File: src/rtl/tow_pkg.sv
// Shared definitions for the tug-of-war game blocks.
package tow_pkg;

   // LFSR output width, shared by every consumer of the random stream
   localparam int TOW_RAND_W = 10;

   typedef enum logic [1:0] {CP_IDLE, CP_HOLD, CP_COOLDOWN} cp_state_e;

   // Down-counter width able to hold max(hold, cooldown); never narrower than 1 bit
   function automatic int cp_timer_w(input int hold_c, input int cool_c);
      int m;
      int w;
      m = (hold_c > cool_c) ? hold_c : cool_c;
      w = $clog2(m + 1);
      return (w < 1) ? 1 : w;
   endfunction

endpackage

File: src/rtl/computer_player.sv
// Computer opponent: on a decision tick, presses the key when the LFSR value
// falls below the difficulty threshold, holds it, then cools down.
module computer_player
   import tow_pkg::*;
#(
   parameter int WIDTH           = TOW_RAND_W,
   parameter int HOLD_CYCLES     = 4,
   parameter int COOLDOWN_CYCLES = 16,
   parameter int CNT_W           = 8
) (
   input  logic             clk,
   input  logic             Reset,
   input  logic [WIDTH-1:0] rand_val,
   input  logic [WIDTH-1:0] difficulty,
   input  logic             enable,
   input  logic             tick,
   output logic             press,
   output logic             busy,
   output logic [CNT_W-1:0] press_count
);

   localparam int TW = cp_timer_w(HOLD_CYCLES, COOLDOWN_CYCLES);
   localparam logic [TW-1:0] HOLD_LD = TW'(HOLD_CYCLES - 1);
   // Unused when there is no cooldown; clamp so the load value never goes negative
   localparam logic [TW-1:0] COOL_LD = (COOLDOWN_CYCLES == 0) ? '0 : TW'(COOLDOWN_CYCLES - 1);

   cp_state_e        state, state_n;
   logic [TW-1:0]    timer, timer_n;
   logic             press_n, busy_n;
   logic [CNT_W-1:0] cnt_n;
   logic             hit;

   assign hit = enable & tick & (rand_val < difficulty);

   // Next-state, timer and output decode; ticks outside IDLE are simply dropped
   always_comb begin
      state_n = state;
      timer_n = timer;
      press_n = press;
      busy_n  = busy;
      cnt_n   = press_count;
      case (state)
         CP_IDLE: begin
            if (hit) begin
               state_n = CP_HOLD;
               timer_n = HOLD_LD;
               press_n = 1'b1;
               busy_n  = 1'b1;
               if (press_count != {CNT_W{1'b1}})
                  cnt_n = press_count + CNT_W'(1);
            end
         end
         CP_HOLD: begin
            if (!enable) begin
               state_n = CP_IDLE;
               timer_n = '0;
               press_n = 1'b0;
               busy_n  = 1'b0;
            end else if (timer == '0) begin
               press_n = 1'b0;
               if (COOLDOWN_CYCLES == 0) begin
                  state_n = CP_IDLE;
                  busy_n  = 1'b0;
               end else begin
                  state_n = CP_COOLDOWN;
                  timer_n = COOL_LD;
               end
            end else begin
               timer_n = timer - TW'(1);
            end
         end
         CP_COOLDOWN: begin
            press_n = 1'b0;
            if (!enable || timer == '0) begin
               state_n = CP_IDLE;
               timer_n = '0;
               busy_n  = 1'b0;
            end else begin
               timer_n = timer - TW'(1);
            end
         end
         default: begin
            state_n = CP_IDLE;
            timer_n = '0;
            press_n = 1'b0;
            busy_n  = 1'b0;
         end
      endcase
   end

   // State, timer and all outputs registered together; reset wins over everything
   always_ff @(posedge clk) begin
      if (Reset) begin
         state       <= CP_IDLE;
         timer       <= '0;
         press       <= 1'b0;
         busy        <= 1'b0;
         press_count <= '0;
      end else begin
         state       <= state_n;
         timer       <= timer_n;
         press       <= press_n;
         busy        <= busy_n;
         press_count <= cnt_n;
      end
   end

endmodule

File: config.mk
export PLATFORM = asap7
export DESIGN_NAME = computer_player
export DESIGN_NICKNAME = d
export VERILOG_FILES = /design/src/rtl/tow_pkg.sv /design/src/rtl/computer_player.sv
export SDC_FILE = /design/constraint.sdc
export NUM_CORES = 1
export LEC_CHECK = 0
export BUFFER_PORTS_ARGS = -buffer_cell BUFx4_ASAP7_75t_R
export CAP_MARGIN = 20
export CORE_ASPECT_RATIO = 1.25
export CORE_MARGIN = 2.5
export CORE_UTILIZATION = 55
export CORNER = WC
export CTS_BUF_LIST = BUFx2_ASAP7_75t_R
export CTS_CLUSTER_DIAMETER = 30
export DETAILED_ROUTE_END_ITERATION = 7
export PLACE_DENSITY = 0.83
export SYNTH_ARGS = -nofsm -noshare
export SYNTH_HDL_FRONTEND = slang
export SYNTH_SLANG_ARGS = --single-unit
File: constraint.sdc
# times in ps, capacitances in fF
create_clock -name clk -period 541 [get_ports clk]
set_clock_uncertainty 5 [all_clocks]
set_input_delay 81.15 -clock clk [delete_from_list [all_inputs] [get_ports clk]]
set_output_delay 81.15 -clock clk [all_outputs]
set_load 1 [all_outputs]
Word-level counts from Yosys, hierarchy flattened

Cells that the tools add are included.

Bitwise operators: 2
$add $sub $neg: 2
Magnitude comparators: 1
Eq/ne operators: 7
Reduce and logical (&&, ||, !) cells: 8
Mux-type cells: 17

Operators with widths:

| kind                                                               | count |
|---|---|
| 5-bit 2-to-1 mux                                                   | 4 |
| 5-bit case mux with 3 select lines                                 | 1 |
| 10-bit < comparator                                                | 1 |
| 3-bit AND reduction                                                | 3 |
| 8-bit by 1-bit adder with 8-bit output, second input constant      | 1 |
| 2-bit 2-to-1 mux                                                   | 4 |
| 8-bit != test, second input constant                               | 1 |
| 2-bit != test, second input constant                               | 3 |
| 2-bit case mux with 3 select lines                                 | 1 |
| 5-bit logical NOT                                                  | 1 |
| 1-bit 2-to-1 mux                                                   | 5 |
| 5-bit by 1-bit subtractor with 5-bit output, second input constant | 1 |
| 3-bit != test, second input constant                               | 1 |
| 1-bit case mux with 3 select lines                                 | 1 |
| 1-bit bitwise AND                                                  | 2 |
| 2-bit by 1-bit == test with 1-bit output, second input constant    | 1 |
| 2-bit == test, second input constant                               | 1 |
| 2-bit logical NOT                                                  | 1 |
| 1-bit case mux with 2 select lines                                 | 1 |
| 2-bit AND reduction                                                | 1 |
| 1-bit logical NOT                                                  | 1 |
| 1-bit logical OR                                                   | 1 |

Word-level logic and storage cells: 42
Flip-flop bits (word level): 17
Input bits: 24
Output and inout port bits: 10

Longest topological paths before layout

Gate-level depths: netlist (run 1).

Depth in word-level cells: 4
Depth in mapped cells: 8
Mapped depth without buffers: 7

Worst setup path before layout (run 1)

No wires, ideal clock.

Path kind: input to register
Start point: in difficulty[9]
End point: reg press_count[6]
Slack: 90.5 ps
Data arrival time: 416.0 ps
Library setup time: 29.5 ps
Buffers on the path: 1
Required time: 506.5 ps
Stages: 8
Cell sequence: AND2x2 OA222x2 AND4x2 AOI211x1 AND4x2 BUFx12f AO21x1 AND3x2

Longest elaborated chain between the ends: 3

Ends and longest elaborated chain:

| element                              | line                   | text |
|---|---|---|
| from (decl)                          | computer_player.sv:14  | `input logic [WIDTH-1:0] difficulty,` |
| 10-bit < comparator                  | computer_player.sv:33  | `assign hit = enable & tick & (rand_val < difficulty);` |
| 1-bit bitwise AND                    | computer_player.sv:33  |  |
| 3-bit AND reduction (no source line) | n/a                    |  |
| to (signal assigned)                 | computer_player.sv:104 | `press_count <= cnt_n;` |
| to (decl)                            | computer_player.sv:19  | `output logic [CNT_W-1:0] press_count` |

Every way passes these cells.
A chain may end at the register's enable or synchronous reset.

Worst setup path in the final report (run 1)

Start point: reg press_count[1]
End point: reg press_count[6]

Longest elaborated chain between the ends: 2
Elaborated cells between the ends (all ways): 3
Those cells by class: add/sub: 1; eq/ne: 1; reduce/logical: 1

Ends and longest elaborated chain:

| element |
|---|
| parallel branches: the longest is 2 deep, another holds 8-bit by 1-bit adder with 8-bit output |

Several ways; the timed one is not identified.

==> out/qor.yml, run 1 <==
timing:
  final.period_utilization: 0.8017
  drv_slew: 0
  fin_hold_ws_ps: 40.50
  tns_ps: 0
  post-route-min-period_ps: 433.7
  rsz0062_at_grt: "false"
  fmax_ghz: 2.306
  worstMarginPinSlew_ps: 100.1
  setup_viol: 0
  hold_viol: 0
  slew_headroom: 0.6873
critical_path:
  max_stage_delay_ps: 99
  worstSetupStartpoint: "press_count[1]$_SDFFE_PP0P_"
  critical_path_depth: 5
  crit_arrival_ps: 476
  r2r_slack_ps: 107
  r2r-end: "press_count[6]$_SDFFE_PP0P_"
  start_kind: "register"
  critPathCaptureType: "register"
  worstPathRequired_ps: 583
  cp_top_family: "simple AND/OR/NAND/NOR gates"
  r2r_cells: 5
  regToRegStartpoint: "press_count[1]$_SDFFE_PP0P_"
  crit_type: "register to register"
  crit_chain: "OR5x2 -> OR4x2 -> AND4x2 -> NAND3x1 -> AND3x2"
  path_max_fanout: 13
  worstSetupEndpoint: "press_count[6]$_SDFFE_PP0P_"
  crit_buf_inv: 0
  cp_slowest_cell: "DFFHQNx1"
synth:
  synth_compound_area_frac: 0.2624
  syn_nets: 159
  synth.ff_latch_count: 17
  synth_comb_area_leader: "simple AND/OR/NAND/NOR gates"
  synth-async-reset-ratio: 0
  yosysSeqAreaShare: 0.3077
  netlist_instances: 135
  ys_warn_count: 1
  synthSimpleGateAreaFrac: 0.2796
  ys.flop_type: "DFFHQNx1"
  syn_area_um2: 16.11
  synth-xor-area-share: 0.02986
  synth_area_per_cell_um2: 0.1193
  synth-adder-area-share: 0.008145
  ys_types: 33
floorplan:
  start_util: 0.5979
  die_y_um: 11.05
  die_w_um: 9.840
  rows: 21
  ioPinCount: 34
  core_area_um2: 26.94
  dieArea_um2: 108.7
final_layout:
  fillers: 140
  diodes: 0
  final_common_cell: "BUFx4"
  drive_above_1_share: 0.3882
  nets: 195
  syn2layout_area_growth_pct: 27.69
  final_cell_mix: "BUFx4, INVx1, DFFHQNx1"
global_route:
  grt_start_max_net_pins: 14
  grt_pass1_wl_um: 534
  grt-ovfl-total: 0
  grt_pass1_vias: 1221
  grt_use_total: 0.03760
clock_tree:
  h-tree-depth: 1
  cts_tree: "built"
  clock_tree.buffer_depth: 2
  clock_latency_ps: 67
  cts_setup_buffers: 0
  clk_pin_slew_ps: 50
  root_buffer: "BUFx2"
  post_cts_resized: 0
  cts_made_buffers: 3
  numClockSinks: 17
  hold_buffers: 0
placed_design:
  dp_hpwl_um: 290.7
  port_buffers: 33
  place_congestion: 0.4861
min_path:
  min_path_type: "input port to register"
detailed_routing:
  num_vias: 1229
  drt_iter0_markers: 11
  viasPerCell: 5.797
  wl_per_cell_um: 1.585
  drtAntennaViolNets: 0
  drc: 0
  routed_wl_um: 336
  dr.pass1.iters: 3
run:
  maxCapViolations: 0
pwr:
  power_density_nw_per_um2: 2983
  ir_worst_vdd_mv: 1.863
  leakagePower_nw: 262.9
status:
  outcome: "complete, no violations"
==> worst min-delay path by stage <==
stage	end	cells after the start	slack, ps	start
6_report	press_count[7]$_SDFFE_PP0P_	2	40	Reset
4_1_cts	timer[1]$_SDFFE_PP0P_	2	39	Reset
5_1_grt	busy$_SDFFE_PP0P_	2	37	Reset
3_5_place_dp	press_count[7]$_SDFFE_PP0P_	1	76	press_count[7]$_SDFFE_PP0P_
2_1_floorplan	press_count[7]$_SDFFE_PP0P_	1	73	press_count[7]$_SDFFE_PP0P_
3_3_place_gp	press_count[7]$_SDFFE_PP0P_	1	75	press_count[7]$_SDFFE_PP0P_
==> report_power, final <==
part           leakage, nW  switching, mW  internal [mW]
sequential            43.6       0.000905         0.0304
combinational          216        0.00691        0.00867
clock                 3.54        0.00937        0.00486
total                  263         0.0172         0.0439
==> synthesized netlist by cell type, types with 3 or more instances <==
cell type,instances,area (um^2)
AND3x2,3,0.3062
DFFHQNx1,17,4.957
AND3x1,8,0.6998
AO21x1,14,1.225
NAND2x1,12,1.050
AOI21x1,6,0.6998
OA211x2,3,0.3499
OAI21x1,3,0.3499
INVx1,29,1.268
AND2x2,6,0.5249
NOR2x1,4,0.3499
NAND3x1,3,0.4811
AND4x2,3,0.3499
==> routing by layer <==
metal	up-vias	part of all wire	wire [um]	GRT usage
M7	-	0	0	0
M4	27	0.086	29	0.02087
M6	0	0	0	0
M3	53	0.47	157	0.07295
M5	0	0.13	42	0.03073
M2	626	0.32	106	0.06143
M1	523	-	-	-
==> logic make-up (layout without fill, tap and decap cells) <==
group / Yosys count / in the layout
adder cells (fa/ha/maj): 1 / 1
flip-flops: 17 / 17
AND/OR/NAND/NOR: 44 / 44
buffers and inverters: 33 / 68
XOR/XNOR: 3 / 3
AO/OA/AOI/OAI: 37 / 37
==> final cells by class <==
class                      count  area [um^2]  share of cell area
multi-input combinational     85        9.346              0.4543
inverter                      30        1.327             0.06449
clock inverter                 1      0.05832            0.002835
timing repair buffer          34        3.441              0.1673
tap                           42        1.225             0.05953
sequential                    17        4.957              0.2410
clock buffer                   3       0.2187             0.01063
==> registers in the layout (all words and copies together) (netlist names) <==
signal / cells
press_count: 8
timer: 5
state: 2
busy: 1
press: 1
==> stage by stage <==
step           instances  setup slack, ps  power, mW    util  instance area [um^2]
2_1_floorplan        135            90.52    0.04344       -                 16.11
3_3_place_gp         208            39.23    0.04821  0.7532                 20.30
3_5_place_dp         208            35.63    0.04843  0.7532                 20.30
4_1_cts              212            106.9    0.06154  0.7635                 20.57
5_1_grt              212            97.08    0.06346  0.7635                 20.57
6_report             212            107.3    0.06137  0.7635                 20.57
Note: power is estimated with default switching activity, not from simulation.
==> inputs of run 2 (changes only) <==
- CORE_UTILIZATION: 55 -> 49
- PLACE_DENSITY: 0.83 -> 0.79
- clock period: 541 -> 380 ps (I/O delays scaled with it)
==> run 2 against run 1 <==
Effect of this change: the run now ends with setup timing unresolved; combinational power up 72%; wire length up 9.2%; clock power up 47%; utilization down 3.3 points; final cell count up 15%; setup slack worse by 130 ps; first-iteration DRC count rose to 2.7 times the previous value; via count up 12%; sequential power up 41%; clock-buffer cell count up 1; flip-flop and latch count unchanged.
==> out/qor.yml, run 2 (same netlist as run 1, synthesis figures left out) <==
status:
  outcome: "complete, but fails checks"
  violations: "setup timing"
final_layout:
  final_cell_mix: "BUFx4, INVx1, BUFx2"
  syn2layout_area_growth_pct: 42.89
  layout.cells.non_filler: 244  # +15%
  top_regs: "press_count (8), timer (5), state (2)"
  diodes: 0  # unchanged
  fillers: 168  # +20%
  top_register: "press_count"
  fin_util: 0.7303  # -0.03319
  nets: 223  # +14%
  largest_reg_flops: 8  # unchanged
  drive_above_1_share: 0.4899  # +0.1017
  final_common_cell: "BUFx4"
timing:
  final.period_utilization: 1.071  # +0.2696
  fin_ws_ps: -27.09  # -134.4 ps
  rsz0062_at_grt: "true"
  setup_viol: 7  # +7
  hold_viol: 0  # unchanged
  slew_headroom: 0.6932  # +0.005900
  drv_slew: 0  # unchanged
  worstMarginPinSlew_ps: 98.16  # -1.888 ps
  fmax_ghz: 2.456  # +6.5%
  post-route-min-period_ps: 407.1  # -26.64 ps
floorplan:
  die_y_um: 11.41  # +3.3%
  rows: 23  # +9.5%
  ioPinCount: 34  # unchanged
  start_util: 0.5111  # -0.08684
  core_area_um2: 31.52  # +17%
  dieArea_um2: 115.6  # +6.3%
  die_w_um: 10.13  # +2.9%
critical_path:
  crit_type: "register to register"
  r2r_cells: 6  # +1
  path_max_fanout: 6  # -7
  start_kind: "register"
  worstSetupStartpoint: "press_count[4]$_SDFFE_PP0P_"
  critPathCaptureType: "register"
  regToRegStartpoint: "press_count[4]$_SDFFE_PP0P_"
  r2r_slack_ps: -27  # -134 ps
  worstSetupEndpoint: "press_count[1]$_SDFFE_PP0P_"
  r2r-end: "press_count[1]$_SDFFE_PP0P_"
  crit_arrival_ps: 446  # -30 ps
  worstPathRequired_ps: 419  # -164 ps
min_path:
  whs_path_depth: 2  # unchanged
  min_path_type: "input port to register"
clock_tree:
  cts_tree: "built"
  clock_latency_ps: 66  # about the same
  clock_tree.buffer_depth: 2  # unchanged
  cts_made_buffers: 3  # unchanged
  h-tree-depth: 1  # unchanged
  numClockSinks: 17  # unchanged
  clk_pin_slew_ps: 46  # -3 ps
  root_buffer: "BUFx2"
placed_design:
  placed_cells_incl_taps: 234  # +13%
  port_buffers: 33  # unchanged
  place_congestion: 0.4871  # +0.21%
  dp_hpwl_um: 319.4  # +9.9%
global_route:
  grt_pass1_vias: 1404  # +15%
  grt-ovfl-total: 0  # unchanged
  grt_pass1_wl_um: 603  # +13%
  grt_use_total: 0.04012  # +0.002526
  grt_start_max_net_pins: 12  # -2
run:
  maxCapViolations: 0  # unchanged
detailed_routing:
  dr.pass1.iters: 2  # -1
  drc: 0  # unchanged
  drt_iter0_markers: 30  # +19
  wl_m2_um: 109  # +2.8%
  wl_m3_um: 183  # +17%
  highest_layer: "M5"
  routed_wl_um: 367  # +9.2%
  drtAntennaViolNets: 0  # unchanged
  num_vias: 1373  # +12%
  viasPerCell: 5.627  # -2.9%
  wl_m4_um: 26  # -10%
  wl_per_cell_um: 1.504  # -5.1%
pwr:
  power_density_nw_per_um2: 3997  # +34%
  leakagePower_nw: 310.0  # +18%
  ir_worst_vdd_mv: 3.331  # +79%
[run 2: cell count changes in the layout (fill, tap and decap cells not counted)]
| cell | change |
|---|---|
| BUFx2 | +24 |
| BUFx3 | +4 |
| AND2x2 | -1 |
| AND2x4 | +1 |
| AO21x1 | -1 |
| AO21x2 | +1 |
| BUFx6f | +1 |
| INVx1 | -1 |
| NAND2x1 | -1 |
| NAND2x2 | +1 |
[run 2: worst min path at each step]
stage | from | to
after floorplan | press_count[7]$_SDFFE_PP0P_ | press_count[7]$_SDFFE_PP0P_
after global placement | press_count[7]$_SDFFE_PP0P_ | press_count[7]$_SDFFE_PP0P_
after detailed placement | press_count[7]$_SDFFE_PP0P_ | press_count[7]$_SDFFE_PP0P_
after CTS | Reset | press_count[7]$_SDFFE_PP0P_
after global routing | Reset | press$_SDFFE_PP0P_
final | Reset | press_count[7]$_SDFFE_PP0P_
[run 2: report_power, final]
group          leakage [nW]  internal [mW]  total, mW  switching, mW
Clock                  3.77        0.00833     0.0209         0.0125
Sequential             43.6         0.0433     0.0441       0.000753
Combinational           263         0.0154     0.0271         0.0114
[run 2: final cells by class]
| type | instances | area [um^2] | area share |
|---|---|---|---|
| Multi-Input combinational cell | 85 | 9.477 | 0.4117 |
| Timing Repair Buffer | 62 | 5.613 | 0.2438 |
| Sequential cell | 17 | 4.957 | 0.2153 |
| Inverter | 30 | 1.341 | 0.05826 |
| Tap cell | 46 | 1.341 | 0.05826 |
| Clock buffer | 4 | 0.2916 | 0.01267 |
[run 2: timing repair]
action | CTS | global route
setup buffers | 4 | 2
pin swaps | 4 | 4
gates resized for setup | 1 | 2
hold buffers | 0 | 0
setup endpoints to repair | 7 | 8
hold endpoints to repair | 0 | 0
[run 2: per-stage QoR]
stage | hold slack (ps) | total power [mW] | instance area [um^2] | TNS [ps] | setup WS [ps]
5_1_grt | 13.39 | 0.09562 | 23.02 | -223.5 | -37.79
2_1_floorplan | 73.20 | 0.06191 | 16.18 | -242.6 | -42.46
3_5_place_dp | 79.03 | 0.07171 | 22.10 | -819.1 | -69.54
4_1_cts | 17.96 | 0.09221 | 22.79 | -149.4 | -28.75
6_report | 18.63 | 0.09203 | 23.02 | -155.9 | -27.09
3_3_place_gp | 75.80 | 0.07132 | 22.10 | -758.3 | -61.50
[run 2: critical path, stage by stage (launching register included)]
cell and delay (ps):
DFFHQNx1 89, OR5x2 91, OR4x2 66, AND4x2 43, BUFx3 36, NAND2x1 15, AND3x1 39
[run 2: metal layers]
layer  track usage  up-vias
M6               0        0
M3         0.07935       62
M5         0.03487        0
M1               -      579
M4         0.01805       28
M2         0.06425      704
M7               0        -
==> inputs of run 3 (changes only) <==
- PLACE_DENSITY: 0.79 -> 0.87
- SLEW_MARGIN: not set -> 0
==> run 3 against run 2 <==
Effect of this change: the run still ends with setup timing unresolved; via count decreased by 4.1%; non-clock buffer count shrank 2; die area did not move; fmax up 1.2%; utilization down 0.60 points; sequential power about the same; first-iteration DRC count down 53%; clock power shrank 2%; combinational power decreased by 1%; critical path depth unchanged; sequential share of layout area grew 0.18 points; wire length is 0.82% lower; critical path type unchanged; critical endpoint is now press_count[3]$_SDFFE_PP0P_; largest power group unchanged.
==> out/qor.yml, run 3 (same netlist as run 1, synthesis figures left out) <==
status:
  outcome: "complete, but fails checks"
  violations: "setup timing"
timing:
  setup_viol: 7  # unchanged
  fmax_ghz: 2.486  # +1.2%
  drv_slew: 0  # unchanged
  hold_viol: 0  # unchanged
  slew_headroom: 0.6976  # +0.004343
  tns_ps: -98.54  # +57.38 ps
  post-route-min-period_ps: 402.3  # -4.758 ps
  fin_ws_ps: -22.33  # +4.758 ps
  fin_hold_ws_ps: 15.53  # -3.096 ps
  rsz0062_at_grt: "true"
  final.period_utilization: 1.059  # -0.01252
  worstMarginPinSlew_ps: 96.77  # -1.390 ps
clock_tree:
  cts_tree: "built"
  numClockSinks: 17  # unchanged
  hold_buffers: 0  # unchanged
  root_buffer: "BUFx2"
  h-tree-depth: 1  # unchanged
  cts_made_buffers: 3  # unchanged
  clock_tree.buffer_depth: 2  # unchanged
  clock_latency_ps: 68  # +2 ps
  clk_pin_slew_ps: 50  # +3 ps
global_route:
  grt_use_total: 0.03953  # -0.0005930
  grt_pass1_vias: 1374  # -2.1%
  grt_pass1_wl_um: 603  # unchanged
  grt-ovfl-total: 0  # unchanged
  grt_start_max_net_pins: 12  # unchanged
detailed_routing:
  wl_m2_um: 118  # +8.3%
  drtAntennaViolNets: 0  # unchanged
  viasPerCell: 5.442  # -3.3%
  wl_per_cell_um: 1.504  # about the same
  dr.pass1.iters: 2  # unchanged
  drc: 0  # unchanged
  highest_layer: "M5"
  drt_iter0_markers: 14  # -53%
  num_vias: 1317  # -4.1%
  wl_m3_um: 174  # -4.9%
  wl_m4_um: 46  # +77%
  routed_wl_um: 364  # -0.82%
final_layout:
  syn2layout_area_growth_pct: 41.72
  final_common_cell: "BUFx4"
  top_regs: "press_count (8), timer (5), state (2)"
  top_register: "press_count"
  diodes: 0  # unchanged
  fillers: 163  # -3.0%
  nets: 221  # -0.90%
  layout.cells.non_filler: 242  # -0.82%
  stdcell_area_um2: 22.83  # -0.82%
  ff_latch_area_um2: 4.957  # unchanged
  multi_input_area_um2: 9.419  # -0.62%
  largest_reg_flops: 8  # unchanged
  fin_util: 0.7243  # -0.006013
  final_cell_mix: "BUFx4, INVx1, BUFx2"
  drive_above_1_share: 0.4796  # -0.01031
min_path:
  min_path_type: "input port to register"
  min_from: "Reset"
  whs_path_depth: 2  # unchanged
critical_path:
  regToRegStartpoint: "press_count[0]$_SDFFE_PP0P_"
  path_max_fanout: 5  # -1
  r2r_cells: 6  # unchanged
  start_kind: "register"
  worstSetupStartpoint: "press_count[0]$_SDFFE_PP0P_"
  worstPathRequired_ps: 421  # +3 ps
  critPathCaptureType: "register"
  crit_type: "register to register"
  crit_arrival_ps: 444  # -2 ps
floorplan:
  die_w_um: 10.13  # unchanged
  dieArea_um2: 115.6  # unchanged
  ioPinCount: 34  # unchanged
  die_y_um: 11.41  # unchanged
  start_util: 0.5111  # unchanged
  rows: 23  # unchanged
  core_area_um2: 31.52  # unchanged
pwr:
  power_density_nw_per_um2: 3992  # -0.15%
  leakagePower_nw: 306.3  # -1.2%
  p_total_mw: 0.09114  # -0.97%
  ir_worst_vdd_mv: 3.042  # -8.7%
placed_design:
  dp_hpwl_um: 318.4  # -0.31%
  dp_slack_ps: -63.62  # +5.928 ps
  placed_cells_incl_taps: 231  # -1.3%
  port_buffers: 33  # unchanged
  place_congestion: 0.4687  # -3.8%
  placed_area_um2: 21.90  # -0.92%
run:
  maxCapViolations: 0  # unchanged
-- run 3: cell types whose count changed in the layout (fill, tap and decap cells not counted), sizes merged --
cell,change
BUF,-3
INV,+1
-- run 3: timing repair --
action | 4_1_cts | 5_1_grt
endpoints found under the setup margin | 7 | 10
setup buffers | 3 | 4
gates resized for setup | 1 | 1
pin swaps | 2 | 2
-- run 3: per-layer routing --
layer | global-route usage | up-vias
M1 | - | 575
M2 | 0.06581 | 661
M3 | 0.07833 | 61
M4 | 0.02832 | 20
M5 | 0.02120 | 0
M6 | 0 | 0
M7 | 0 | -
-- run 3: path summary, 6_finish.rpt --
check                                                    to  slack [ps]
worst max-delay path            press_count[3]$_SDFFE_PP0P_         -22
worst min-delay path                      busy$_SDFFE_PP0P_          16
worst max register to register  press_count[3]$_SDFFE_PP0P_         -22
worst min register to register  press_count[7]$_SDFFE_PP0P_          79
-- run 3: power breakdown --
group / switching, mW / internal (mW) / total, mW
Clock: 0.0135 / 0.00691 / 0.0204
Combinational: 0.0113 / 0.0151 / 0.0267
Sequential: 0.000723 / 0.0433 / 0.0440
-- run 3: layout make-up --
type,count,area share
tap,46,0.05875
sequential,17,0.2171
multi-input combinational,85,0.4125
inverter,30,0.05875
clock inverter,1,0.002554
timing repair buffer,60,0.2407
clock buffer,3,0.009579
-- run 3: worst max-delay path, cell delays in order (launching register included) --
cell	delay, ps
DFFHQNx1	89
OR5x2	88
OR4x2	65
AND4x2	44
BUFx6f	34
NAND2x1	15
AND3x2	40
